## config.mk

```make
export PLATFORM = asap7
export DESIGN_NAME = serial_cmp_iter
export DESIGN_NICKNAME = d
export VERILOG_FILES = /design/src/rtl/serial_cmp_pkg.sv /design/src/rtl/cmp_cell_step.sv /design/src/rtl/serial_cmp_iter.sv
export SDC_FILE = /design/constraint.sdc
export NUM_CORES = 1
export LEC_CHECK = 0
export BUFFER_PORTS_ARGS = -buffer_cell BUFx4_ASAP7_75t_R
export CORE_UTILIZATION = 40
export CORNER = BC
export DETAILED_ROUTE_END_ITERATION = 8
export SYNTH_ARGS = -nofsm -noshare
export SYNTH_HDL_FRONTEND = slang
export SYNTH_SLANG_ARGS = --single-unit
```

## constraint.sdc

```tcl
# times in ps, capacitances in fF
create_clock -name clk -period 178 [get_ports clk]
set_input_delay 26.7 -clock clk [delete_from_list [all_inputs] [get_ports clk]]
set_output_delay 26.7 -clock clk [all_outputs]
set_load 1 [all_outputs]
```

## src/rtl/serial_cmp_pkg.sv

```systemverilog
// serial_cmp_pkg: shared types and constants for the serial iterative
// comparator (serial_cmp_iter).
//   state_t      - controller states IDLE / RUN / DONE
//   MODE_*       - {z,y} relation selectors
//   mode_result  - maps the final (g_eq, g_gt) flags onto the selected relation
package serial_cmp_pkg;

  typedef enum logic [1:0] {
    IDLE = 2'b00,
    RUN  = 2'b01,
    DONE = 2'b10
  } state_t;

  localparam logic [1:0] MODE_EQ = 2'b00;  // A == B
  localparam logic [1:0] MODE_GT = 2'b01;  // A >  B
  localparam logic [1:0] MODE_LT = 2'b10;  // A <  B
  localparam logic [1:0] MODE_NE = 2'b11;  // A != B

  // Final flags: g_eq=1 means equal; otherwise g_gt tells A>B (1) or A<B (0).
  function automatic logic mode_result(input logic [1:0] mode,
                                       input logic       g_eq,
                                       input logic       g_gt);
    logic r;
    r = 1'b0;
    case (mode)
      MODE_EQ: r = g_eq;
      MODE_GT: r = !g_eq && g_gt;
      MODE_LT: r = !g_eq && !g_gt;
      MODE_NE: r = !g_eq;
      default: r = 1'b0;
    endcase
    return r;
  endfunction

endpackage

```

## src/rtl/cmp_cell_step.sv

```systemverilog
// cmp_cell_step: one step of the MSB-first magnitude comparison ("typical
// cell"). Combinational only; reused every clock by serial_cmp_iter.
// Ports:
//   a_bit, b_bit  - operand bits at the current scan position
//   g_eq_in       - higher-order bits seen so far are all equal
//   g_gt_in       - decision so far (meaningful once g_eq_in=0)
//   invert        - swap the decision sense (two's complement sign bit)
//   g_eq_out      - updated equal flag
//   g_gt_out      - updated greater-than flag
module cmp_cell_step (
  input  logic a_bit,
  input  logic b_bit,
  input  logic g_eq_in,
  input  logic g_gt_in,
  input  logic invert,
  output logic g_eq_out,
  output logic g_gt_out
);

  // The first differing bit decides; after that the flags pass straight
  // through so the decision freezes for the remainder of the scan.
  always_comb begin
    g_eq_out = g_eq_in;
    g_gt_out = g_gt_in;
    if (g_eq_in && (a_bit != b_bit)) begin
      g_eq_out = 1'b0;
      // On a sign bit a set bit means "more negative", so B's bit decides.
      g_gt_out = invert ? b_bit : a_bit;
    end
  end

endmodule

```

## src/rtl/serial_cmp_iter.sv

```systemverilog
// serial_cmp_iter: bit-serial WIDTH-bit comparator. Scans the captured
// operands MSB to LSB, one bit per clock, through a single cmp_cell_step,
// then reports the relation selected by {z,y} on f.
// Parameters:
//   WIDTH  - operand width, 2..32
//   SIGNED - 1: two's complement operands, 0: unsigned
// Ports:
//   clk    - clock, rising edge
//   rst_n  - synchronous active-low reset
//   start  - launch request, honoured only in IDLE
//   A, B   - operands, captured on an accepted start
//   z, y   - mode select {z,y}, captured with the operands
//   busy   - comparison in progress (RUN)
//   done   - one-cycle pulse; f/gt/eq valid from this cycle
//   f      - selected relation, held until the next done or reset
//   gt, eq - final A>B / A==B flags, held with f
// Build option:
//   SERIAL_CMP_EARLY_EXIT_EN - leave RUN in the cycle after the first
//   differing bit is found instead of always scanning all WIDTH bits.
//   Results are identical; only latency changes.
module serial_cmp_iter
  import serial_cmp_pkg::*;
#(
  parameter int unsigned WIDTH  = 8,
  parameter bit          SIGNED = 1'b0
) (
  input  logic             clk,
  input  logic             rst_n,
  input  logic             start,
  input  logic [WIDTH-1:0] A,
  input  logic [WIDTH-1:0] B,
  input  logic             z,
  input  logic             y,
  output logic             busy,
  output logic             done,
  output logic             f,
  output logic             gt,
  output logic             eq
);

  localparam int unsigned    IDX_W   = (WIDTH > 1) ? $clog2(WIDTH) : 1;
  localparam logic [IDX_W-1:0] IDX_MSB = IDX_W'(WIDTH - 1);

  if (WIDTH < 2 || WIDTH > 32) begin : g_bad_width
    $error("serial_cmp_iter: WIDTH must be in 2..32");
  end

  state_t             state;
  state_t             state_nx;

  logic [WIDTH-1:0]   a_q;
  logic [WIDTH-1:0]   b_q;
  logic [1:0]         mode_q;
  logic [IDX_W-1:0]   idx;
  logic               g_eq;
  logic               g_gt;

  logic               cell_eq;
  logic               cell_gt;
  logic               cell_invert;

  logic               f_q;
  logic               gt_q;
  logic               eq_q;

  assign cell_invert = SIGNED && (idx == IDX_MSB);

  cmp_cell_step u_cell (
    .a_bit    (a_q[idx]),
    .b_bit    (b_q[idx]),
    .g_eq_in  (g_eq),
    .g_gt_in  (g_gt),
    .invert   (cell_invert),
    .g_eq_out (cell_eq),
    .g_gt_out (cell_gt)
  );

  // State register
  always_ff @(posedge clk) begin
    if (!rst_n) begin
      state <= IDLE;
    end else begin
      state <= state_nx;
    end
  end

  // Next-state logic
  always_comb begin
    state_nx = state;
    case (state)
      IDLE: begin
        if (start) state_nx = RUN;
      end
      RUN: begin
`ifdef SERIAL_CMP_EARLY_EXIT_EN
        // A decision already made in an earlier step ends the scan; the
        // cell passes frozen flags through, so the result is unchanged.
        if (!g_eq || (idx == '0)) state_nx = DONE;
`else
        if (idx == '0) state_nx = DONE;
`endif
      end
      DONE:    state_nx = IDLE;
      default: state_nx = IDLE;
    endcase
  end

  // Output decode
  always_comb begin
    busy = 1'b0;
    done = 1'b0;
    case (state)
      RUN:     busy = 1'b1;
      DONE:    done = 1'b1;
      default: ;
    endcase
  end

  assign f  = f_q;
  assign gt = gt_q;
  assign eq = eq_q;

  // Datapath: operand capture, scan registers and held results.
  // Results are loaded on the RUN->DONE edge so they are already valid
  // during the done cycle.
  always_ff @(posedge clk) begin
    if (!rst_n) begin
      a_q    <= '0;
      b_q    <= '0;
      mode_q <= '0;
      idx    <= '0;
      g_eq   <= 1'b1;
      g_gt   <= 1'b0;
      f_q    <= 1'b0;
      gt_q   <= 1'b0;
      eq_q   <= 1'b1;
    end else begin
      case (state)
        IDLE: begin
          if (start) begin
            a_q    <= A;
            b_q    <= B;
            mode_q <= {z, y};
            idx    <= IDX_MSB;
            g_eq   <= 1'b1;
            g_gt   <= 1'b0;
          end
        end
        RUN: begin
          g_eq <= cell_eq;
          g_gt <= cell_gt;
          if (idx != '0) idx <= idx - IDX_W'(1);
          if (state_nx == DONE) begin
            f_q  <= mode_result(mode_q, cell_eq, cell_gt);
            gt_q <= cell_gt;
            eq_q <= cell_eq;
          end
        end
        default: ;
      endcase
    end
  end

endmodule

```

## Word-level counts from Yosys, hierarchy flattened

Index checks and enable logic that the tools add are counted.
W data, S select, Z words.

| cells by class | value |
|---|---|
| multiply operators | 0 |
| add/subtract/negate cells | 1 |
| magnitude comparators | 1 |
| mux-type cells | 19 |
| div/mod/pow operators | 0 |
| equal/unequal tests | 9 |
| shift-type cells | 0 |
| bitwise logic cells | 0 |
| reductions and logical operators | 14 |

Operators by type and width:

| cell | count |
|---|---|
| $eq A2 B2 Y1 const B | 4 |
| $mux W1 | 8 |
| $bmux W1 S3 | 2 |
| $mux W3 | 2 |
| $pmux W3 S2 | 1 |
| $reduce_and A2 Y1 | 3 |
| $eq A2 B1 Y1 const B | 2 |
| $logic_not A2 Y1 | 2 |
| $lt A3 B4 Y1 const B | 1 |
| $mux W2 | 2 |
| $ne A2 B2 Y1 const B | 2 |
| $pmux W1 S2 | 2 |
| $pmux W1 S4 | 1 |
| $pmux W2 S2 | 1 |
| $logic_and A1 B1 Y1 | 3 |
| $logic_not A3 Y1 | 1 |
| $reduce_and A3 Y1 | 1 |
| $reduce_bool A3 Y1 | 1 |
| $sub A3 B1 Y3 const B | 1 |
| $logic_not A1 Y1 | 2 |
| $reduce_bool A2 Y1 | 1 |
| $ne A1 B1 Y1 | 1 |

| word-level totals | value |
|---|---|
| bits of input ports | 21 |
| output and inout bits | 5 |
| bits in writable memories | 0 |
| logic and storage cells | 54 |
| register bits after elaboration | 28 |
| memory bits (read-only) | 0 |
| bits in latches | 0 |
| memories kept | 0 |

## Depth between registers and ports, before layout

Gate-level depths: netlist of the first run.

| logic depth | value |
|---|---|
| depth in word-level cells | 8 |
| depth in mapped cells | 7 |
| depth with buffers taken out | 6 |

## Modules after synthesis

Synthesis of the first run repeated with hierarchy kept, for this count alone.

| unflattened totals | value |
|---|---|
| cells, all modules | 164 |
| area total of the unflattened synthesis | 20.543 sq um |

Modules (own cells, without submodules):

| module | cells each | seq. area each (sq um) | area each (sq um) | instances |
|---|---|---|---|---|
| serial_cmp_iter | 153 | 8.165 | 19.537 | 1 |
| cmp_cell_step | 11 | 0.000 | 1.006 | 1 |

## Worst setup path before layout of the first run

OpenSTA, ideal clock, no wires.

| timing path | value |
|---|---|
| path kind | register to register |
| start point | register idx[0] |
| end point | register f_q (netlist: f) |
| clock period less this slack | 197.0 ps |
| cell stages (with the launch flop) | 8 |
| data required time | 163.1 ps |
| library setup time | 14.9 ps |
| data arrival time | 182.1 ps |
| path buffers | 1 |
| path slack | -19.0 ps |
| path through | DFFHQNx1 BUFx6f AND3x1 AND3x2 OA21x2 AND3x1 AND4x1 OR3x2 |

| on the way | value |
|---|---|
| longest elaborated chain between the ends | 8 |
| elaborated cells between the ends (all ways) | 18 |
| classes of those cells | eq/ne: 2; mux: 9; reduce/logical: 7 |

RTL lines:

| what | RTL line | text |
|---|---|---|
| start, declared | serial_cmp_iter.sv:54 | `logic [IDX_W-1:0] idx;` |
| start signal, assigned | serial_cmp_iter.sv:152 | `if (idx != '0) idx <= idx - IDX_W'(1);` |
| $bmux W1 S3 (on tied branches) | serial_cmp_iter.sv:69, serial_cmp_iter.sv:70 |  |
| $mux W1 (on tied branches) | serial_cmp_iter.sv:69, serial_cmp_iter.sv:70 |  |
| $ne A1 B1 Y1 | cmp_cell_step.sv:25 | `if (g_eq_in && (a_bit != b_bit)) begin` |
| $logic_and A1 B1 Y1 | cmp_cell_step.sv:25 |  |
| $mux W1 | cmp_cell_step.sv:25 |  |
| $logic_not A1 Y1 (on tied branches) | serial_cmp_pkg.sv:27, serial_cmp_pkg.sv:28, serial_cmp_pkg.sv:29 |  |
| $logic_and A1 B1 Y1 (on tied branches) | serial_cmp_pkg.sv:28, serial_cmp_pkg.sv:27 |  |
| $pmux W1 S4 | serial_cmp_pkg.sv:25 | `case (mode)` |
| end signal, assigned | serial_cmp_iter.sv:154 | `f_q <= mode_result(mode_q, cell_eq, cell_gt);` |
| end, declared | serial_cmp_iter.sv:62 | `logic f_q;` |

Several ways; a longest one is shown, not always the timed one. The select of a mux whose other input is x is not followed.
A chain may end at the register's enable or synchronous reset.

## Final worst setup path of the first run

| timing path | value |
|---|---|
| start point | register idx[0] |
| end point | register eq_q (netlist: eq) |

| on the way | value |
|---|---|
| longest elaborated chain between the ends | 5 |
| elaborated cells between the ends (all ways) | 12 |
| classes of those cells | eq/ne: 2; mux: 7; reduce/logical: 3 |

RTL lines:

| what | RTL line | text |
|---|---|---|
| $logic_not A3 Y1 (tied with other cells) | serial_cmp_iter.sv:100 | `if (idx == '0) state_nx = DONE;` |
| $mux W2 (tied with other cells) | serial_cmp_iter.sv:100 |  |
| $pmux W2 S2 / $ne A1 B1 Y1 (equally long branches) | serial_cmp_iter.sv:90, cmp_cell_step.sv:25 |  |
| $eq A2 B2 Y1 / $logic_and A1 B1 Y1 (equally long branches) | serial_cmp_iter.sv:153, cmp_cell_step.sv:25 |  |
| $reduce_and A2 Y1 (no line) / $mux W1 (equally long branches) | n/a |  |
| end signal, assigned | serial_cmp_iter.sv:156 | `eq_q <= cell_eq;` |
| end, declared | serial_cmp_iter.sv:64 | `logic eq_q;` |

Several ways; a longest one is shown, not always the timed one. The select of a mux whose other input is x is not followed.

==> results.yml, run 1 <==
routing:
  wl_um: 443
  vias: 1701
  drc: 0
  wire_per_inst_um: 1.63
  drtAntennaViolNets: 0
  vias_per_cell: 6.25
  drt_first_pass_iters: 3
  drtIter0Drc: 31
place:
  dpl.hpwl_um: 328
  routabilityCongestion: 0.538
  pre_cts_ws_ps: -25.7
  dp_cells: 263
  port_buffers: 25
final_layout:
  fin_util: 0.517
  seq_area_um2: 8.18
  multi_input_area_um2: 13.2
  fillers: 290
  area_delta_synth_final_pct: 23.7
  fin_cells: 272
  nets: 240
  drive_gt1_frac: 0.509
  diodes: 0
critical_path:
  critPathMaxFanout: 13
  cp_num_buf_inv: 1
  crit_family: "simple AND/OR/NAND/NOR gates"
  crit-reg2reg-launch: "idx[0]$_SDFFE_PN0P_"
  slowest_stage: "DFFHQNx1"
  start_kind: "flop"
  critical_path_class: "flop to flop"
  slowest_delay_ps: 51
  startpoint: "idx[0]$_SDFFE_PN0P_"
  worst_setup_path_end_kind: "flop"
  worstPathCellList: "BUFx6f, NAND2x1, OA211x2, AO21x1, OR4x1, AND4x1, OR3x2"
  cp.arrival_ps: 240
  required_ps: 218
die:
  start_util: 0.418
  die_h_um: 9.59
  core_um2: 55.1
  dieArea_um2: 92.0
  die_w_um: 9.59
  io_pins: 26
  num_rows: 27
grt:
  grt_overflow: 0
  grt_pass1_wl_um: 725
  grt_pass1_vias: 1720
  track_usage: 0.0614
  grt_max_degree: 26
run_status:
  violations: "setup timing"
  status: "finished with violations"
clocking:
  cts_tree: "done"
  cts_buffers: 3
  clock_latency_ps: 39
  cts_hold_buf: 0
  clockBufferDepth: 2
  cts_root_buf: "BUFx2"
  path_clk_slew_ps: 36
  cts_sinks: 28
  cts_htree_levels: 1
timing:
  report.final.slew_viol_count: 0
  hold_slack_ps: 9.46
  hold_viol_final: 0
  fmax_mhz: 5000
  fin_ws_ps: -22.0
  slew_headroom: 0.857
  skew_ps: 3.25
  post-route-period-util: 1.12
  rsz0062_at_grt: "true"
  fin_crit_ps: 200
  worst_pin_slew_ps: 45.9
  setup_viol: 5
flow_run:
  drv_cap: 0
power_and_ir_drop:
  p_per_area_nw_per_um2: 23900
  intPower_w: 0.000460
  power_w: 0.000680
  power_leakage_nw: 18.4
  vdd_drop_max_mv: 4.82
  swShare: 0.324
  comb_power_share: 0.397
  power.clock.fraction: 0.164
  seqPwrFrac: 0.439
  power_switching_w: 0.000220
min_path:
  hold_path_startpoint: "A[5]"
  hp-class: "input pin to flop"
logic_synthesis:
  ys.flop_type: "DFFHQNx1"
  synth_area_leader_cell: "DFFHQNx1"
  netlist_instances: 182
  synth_cell_types: 32
  yosys.area.top_type_share: 0.354
  synth.top_cells.by_count: "OA211x2 (33), NAND2x1 (31), DFFHQNx1 (28)"
  syn_nets: 203
  yosysSeqAreaShare: 0.354
  synth_seq_cells: 28
  synth_most_common_cell: "OA211x2"
  synthArstFlopShare: 0
  synth_area_leaders: "DFFHQNx1 (35%), OA211x2 (17%), NAND2x1 (12%)"
  synth_warnings: 1
  synth_area_per_cell_um2: 0.127
  synth_area_um2: 23.1
-- registers in the layout, summed over array words and instances (netlist names) --
register	count
b_q	8
eq	1
a_q	8
g_eq	1
state	2
mode_q	2
f	1
idx	3
g_gt	1
gt	1
-- placed cells by master (no fill, tap or decap), types with 2 or more instances in the layout --
cell type   n
AND4x1      3
AND3x4      2
AND2x2      5
NOR3x1      2
AO21x1      4
NAND2x1    29
OR3x2       2
BUFx2       3
AOI21x1     2
BUFx4      25
NAND2x2     2
AO31x2      2
OA21x2      9
NOR2x1      4
INVx2       3
AND3x1      2
OR3x1       8
DFFHQNx1   27
BUFx3      17
OA211x2    33
INVx1      19
-- routing by layer --
metal,vias to the layer above,wire length [um],part of all wire,GRT usage
M2,917,175,0.40,0.130
M7,-,0,0,0
M1,712,-,-,-
M3,58,222,0.50,0.127
M6,0,0,0,0
M4,14,28,0.063,0.0178
M5,0,15,0.034,0.0233
-- path summary, 6_finish.rpt --
check	end	slack, ps	depth (start not counted)
setup reg to reg	eq$_SDFFE_PN1P_	-22	7
setup / recovery	eq$_SDFFE_PN1P_	-22	7
hold reg to reg	g_gt$_SDFFE_PN0P_	58	2
hold / removal	a_q[5]$_SDFFE_PN0P_	9	2
-- power groups by stage --
stage | clock network (W) | logic, W | registers (W)
after CTS | 0.000113 | 0.000262 | 0.000299
after global placement | 0 | 0.000256 | 0.000306
final | 0.000112 | 0.000270 | 0.000298
after detailed placement | 0 | 0.000259 | 0.000306
after floorplan | 0 | 0.000215 | 0.000302
after global routing | 0.000118 | 0.000281 | 0.000300
-- repair_timing --
item	in CTS	in global routing
setup buffers	0	4
pin swaps	1	1
gates resized for setup	3	3
gates cloned	1	0
endpoints found under the setup margin	6	24
-- layout make-up --
cell class,instances,share of cell area
inverter,22,0.0353
sequential,28,0.287
clock buffer,4,0.0118
tap,54,0.0552
multi-input combinational,121,0.464
timing repair buffer,43,0.147
-- metrics by stage --
stage          instance area (um^2)  TNS (ps)
2_1_floorplan                  23.4     -47.8
3_3_place_gp                   27.6     -97.0
3_5_place_dp                   27.6      -108
4_1_cts                        28.1      -102
5_1_grt                        28.5      -109
6_report                       28.5     -90.9
-- logic make-up (layout without fill, tap and decap cells) --
kind of cell | after synthesis | in the layout | share of synthesized area
AND/OR/NAND/NOR | 63 | 63 | 0.254
AO/OA/AOI/OAI | 58 | 58 | 0.305
buffers and inverters | 33 | 69 | 0.0873
flip-flops | 28 | 28 | 0.354
No activity file was read; power rests on OpenSTA's default activity.
==> run 2: changes to the inputs <==
--- a/config.mk
+++ b/config.mk
@@ -9,6 +9,7 @@
 export CORE_UTILIZATION = 40
 export CORNER = BC
 export DETAILED_ROUTE_END_ITERATION = 8
+export PLACE_DENSITY_LB_ADDON = 0.08
 export SYNTH_ARGS = -nofsm -noshare
 export SYNTH_HDL_FRONTEND = slang
 export SYNTH_SLANG_ARGS = --single-unit
==> run 2 against run 1 <==
  * The run still ends with setup timing unresolved
  * Hold slack better by 0.96 ps
  * Largest cell class unchanged
  * Maximum frequency is 2.1% higher
  * Non-clock buffer count stayed put
==> results.yml, run 2 (synthesis gave the netlist of run 1 again) <==
die:
  die_w_um: 9.59
  die_h_um: 9.59
  num_rows: 27
  io_pins: 26
  dieArea_um2: 92.0
  start_util: 0.418
  core_um2: 55.1
timing:
  skew_ps: 3.62
  fin_ws_ps: -17.9
  report.final.slew_viol_count: 0
  setup_viol: 5
  rsz0062_at_grt: "true"
  hold_viol_final: 0
  fin_crit_ps: 196
  post-route-period-util: 1.10
  worst_pin_slew_ps: 42.0
  slew_headroom: 0.869
  fmax_mhz: 5100
final_layout:
  biggestRegsByFlops: "a_q (8), b_q (8), idx (3)"
  multi_input_area_um2: 13.2
  final_common_cell: "OA211x2"
  diodes: 0
  most-common-layout-cells: "OA211x2 (33), NAND2x1 (29), DFFHQNx1 (27), BUFx4 (25), INVx1 (19)"
  fillers: 300
  fin_cells: 271
  seq_area_um2: 8.18
  final_cell_area_um2: 28.6
  drive_gt1_frac: 0.512
  area_delta_synth_final_pct: 24.1
  nets: 240
  fin_util: 0.519
clocking:
  clockBufferDepth: 2
  cts_root_buf: "BUFx2"
  cts_sinks: 28
  path_clk_slew_ps: 35
  cts_hold_buf: 0
  clock_latency_ps: 39
  cts_tree: "done"
  cts_buffers: 3
  cts_htree_levels: 1
routing:
  wire_per_inst_um: 1.59
  wl_um: 432
  vias_per_cell: 6.21
  drtAntennaViolNets: 0
  drt_first_pass_iters: 4
  drtIter0Drc: 47
  drc: 0
  vias: 1683
grt:
  grt_pass1_vias: 1730
  grt_overflow: 0
  grt_pass1_wl_um: 735
  grt_max_degree: 31
  track_usage: 0.0616
place:
  dpl.hpwl_um: 328
  port_buffers: 25
  dp_cells: 265
  dpl_cell_area_um2: 27.8
  routabilityCongestion: 0.533
  pre_cts_ws_ps: -21.1
min_path:
  hp-class: "input pin to flop"
power_and_ir_drop:
  vdd_drop_max_mv: 3.81
  power_leakage_nw: 18.7
  p_per_area_nw_per_um2: 23300
run_status:
  violations: "setup timing"
  status: "finished with violations"
critical_path:
  critPathMaxFanout: 15
  worst_setup_path_end_kind: "flop"
  critical_path_class: "flop to flop"
  cp.arrival_ps: 236
  required_ps: 218
  start_kind: "flop"
flow_run:
  drv_cap: 0
## run 2: what timing repair did
action | CTS | global route
setup endpoints to repair | 6 | 14
pin swaps | 1 | 1
hold endpoints to repair | 0 | 0
gates resized for setup | 6 | 4
gates cloned | 0 | 1
setup buffers | 1 | 1
## run 2: through the flow
step | power [W] | hold WS [ps] | TNS [ps]
after floorplan | 0.000517 | 33.4 | -47.8
after global placement | 0.000566 | 54.5 | -83.1
after detailed placement | 0.000569 | 54.6 | -83.5
after CTS | 0.000660 | 10.6 | -57.6
after global routing | 0.000688 | 7.69 | -95.1
final | 0.000666 | 10.4 | -66.5
## run 2: per-layer routing
metal | vias up | global-route usage | wire length [um]
M7 | - | 0 | 0
M6 | 0 | 0 | 0
M5 | 0 | 0.0162 | 11
M4 | 17 | 0.0182 | 18
M3 | 53 | 0.129 | 224
M2 | 902 | 0.134 | 177
M1 | 711 | - | -
## run 2: power by group
group / internal, W / switching [W] / leakage (nW) / total, W
clock: 0.0000233 / 0.0000704 / 0.130 / 0.0000937
sequential: 0.000274 / 0.0000233 / 4.48 / 0.000297
combinational: 0.000153 / 0.000121 / 14.1 / 0.000275
## run 2: critical path: stages, from the launching register on
cell	delay (ps)
DFFHQNx1	47
BUFx10	23
NAND2x2	7
OA211x2	27
AO21x2	20
OR4x1	32
AND4x1	15
OR3x2	23
## run 2: worst paths after layout
| kind | startpoint | end | slack (ps) | cells past startpoint |
|---|---|---|---|---|
| worst max-delay path | idx[0]$_SDFFE_PN0P_ | f$_SDFFE_PN0P_ | -18 | 7 |
| worst min-delay path | B[5] | b_q[5]$_SDFFE_PN0P_ | 10 | 2 |
| worst max register to register | idx[0]$_SDFFE_PN0P_ | f$_SDFFE_PN0P_ | -18 | 7 |
| worst min register to register | g_gt$_SDFFE_PN0P_ | g_gt$_SDFFE_PN0P_ | 58 | 2 |
## run 2: layout make-up
| class | instances | share of cell area |
|---|---|---|
| tap | 54 | 0.0550 |
| sequential | 28 | 0.286 |
| inverter | 22 | 0.0352 |
| multi-input combinational | 121 | 0.463 |
| timing repair buffer | 43 | 0.153 |
| clock buffer | 3 | 0.00765 |
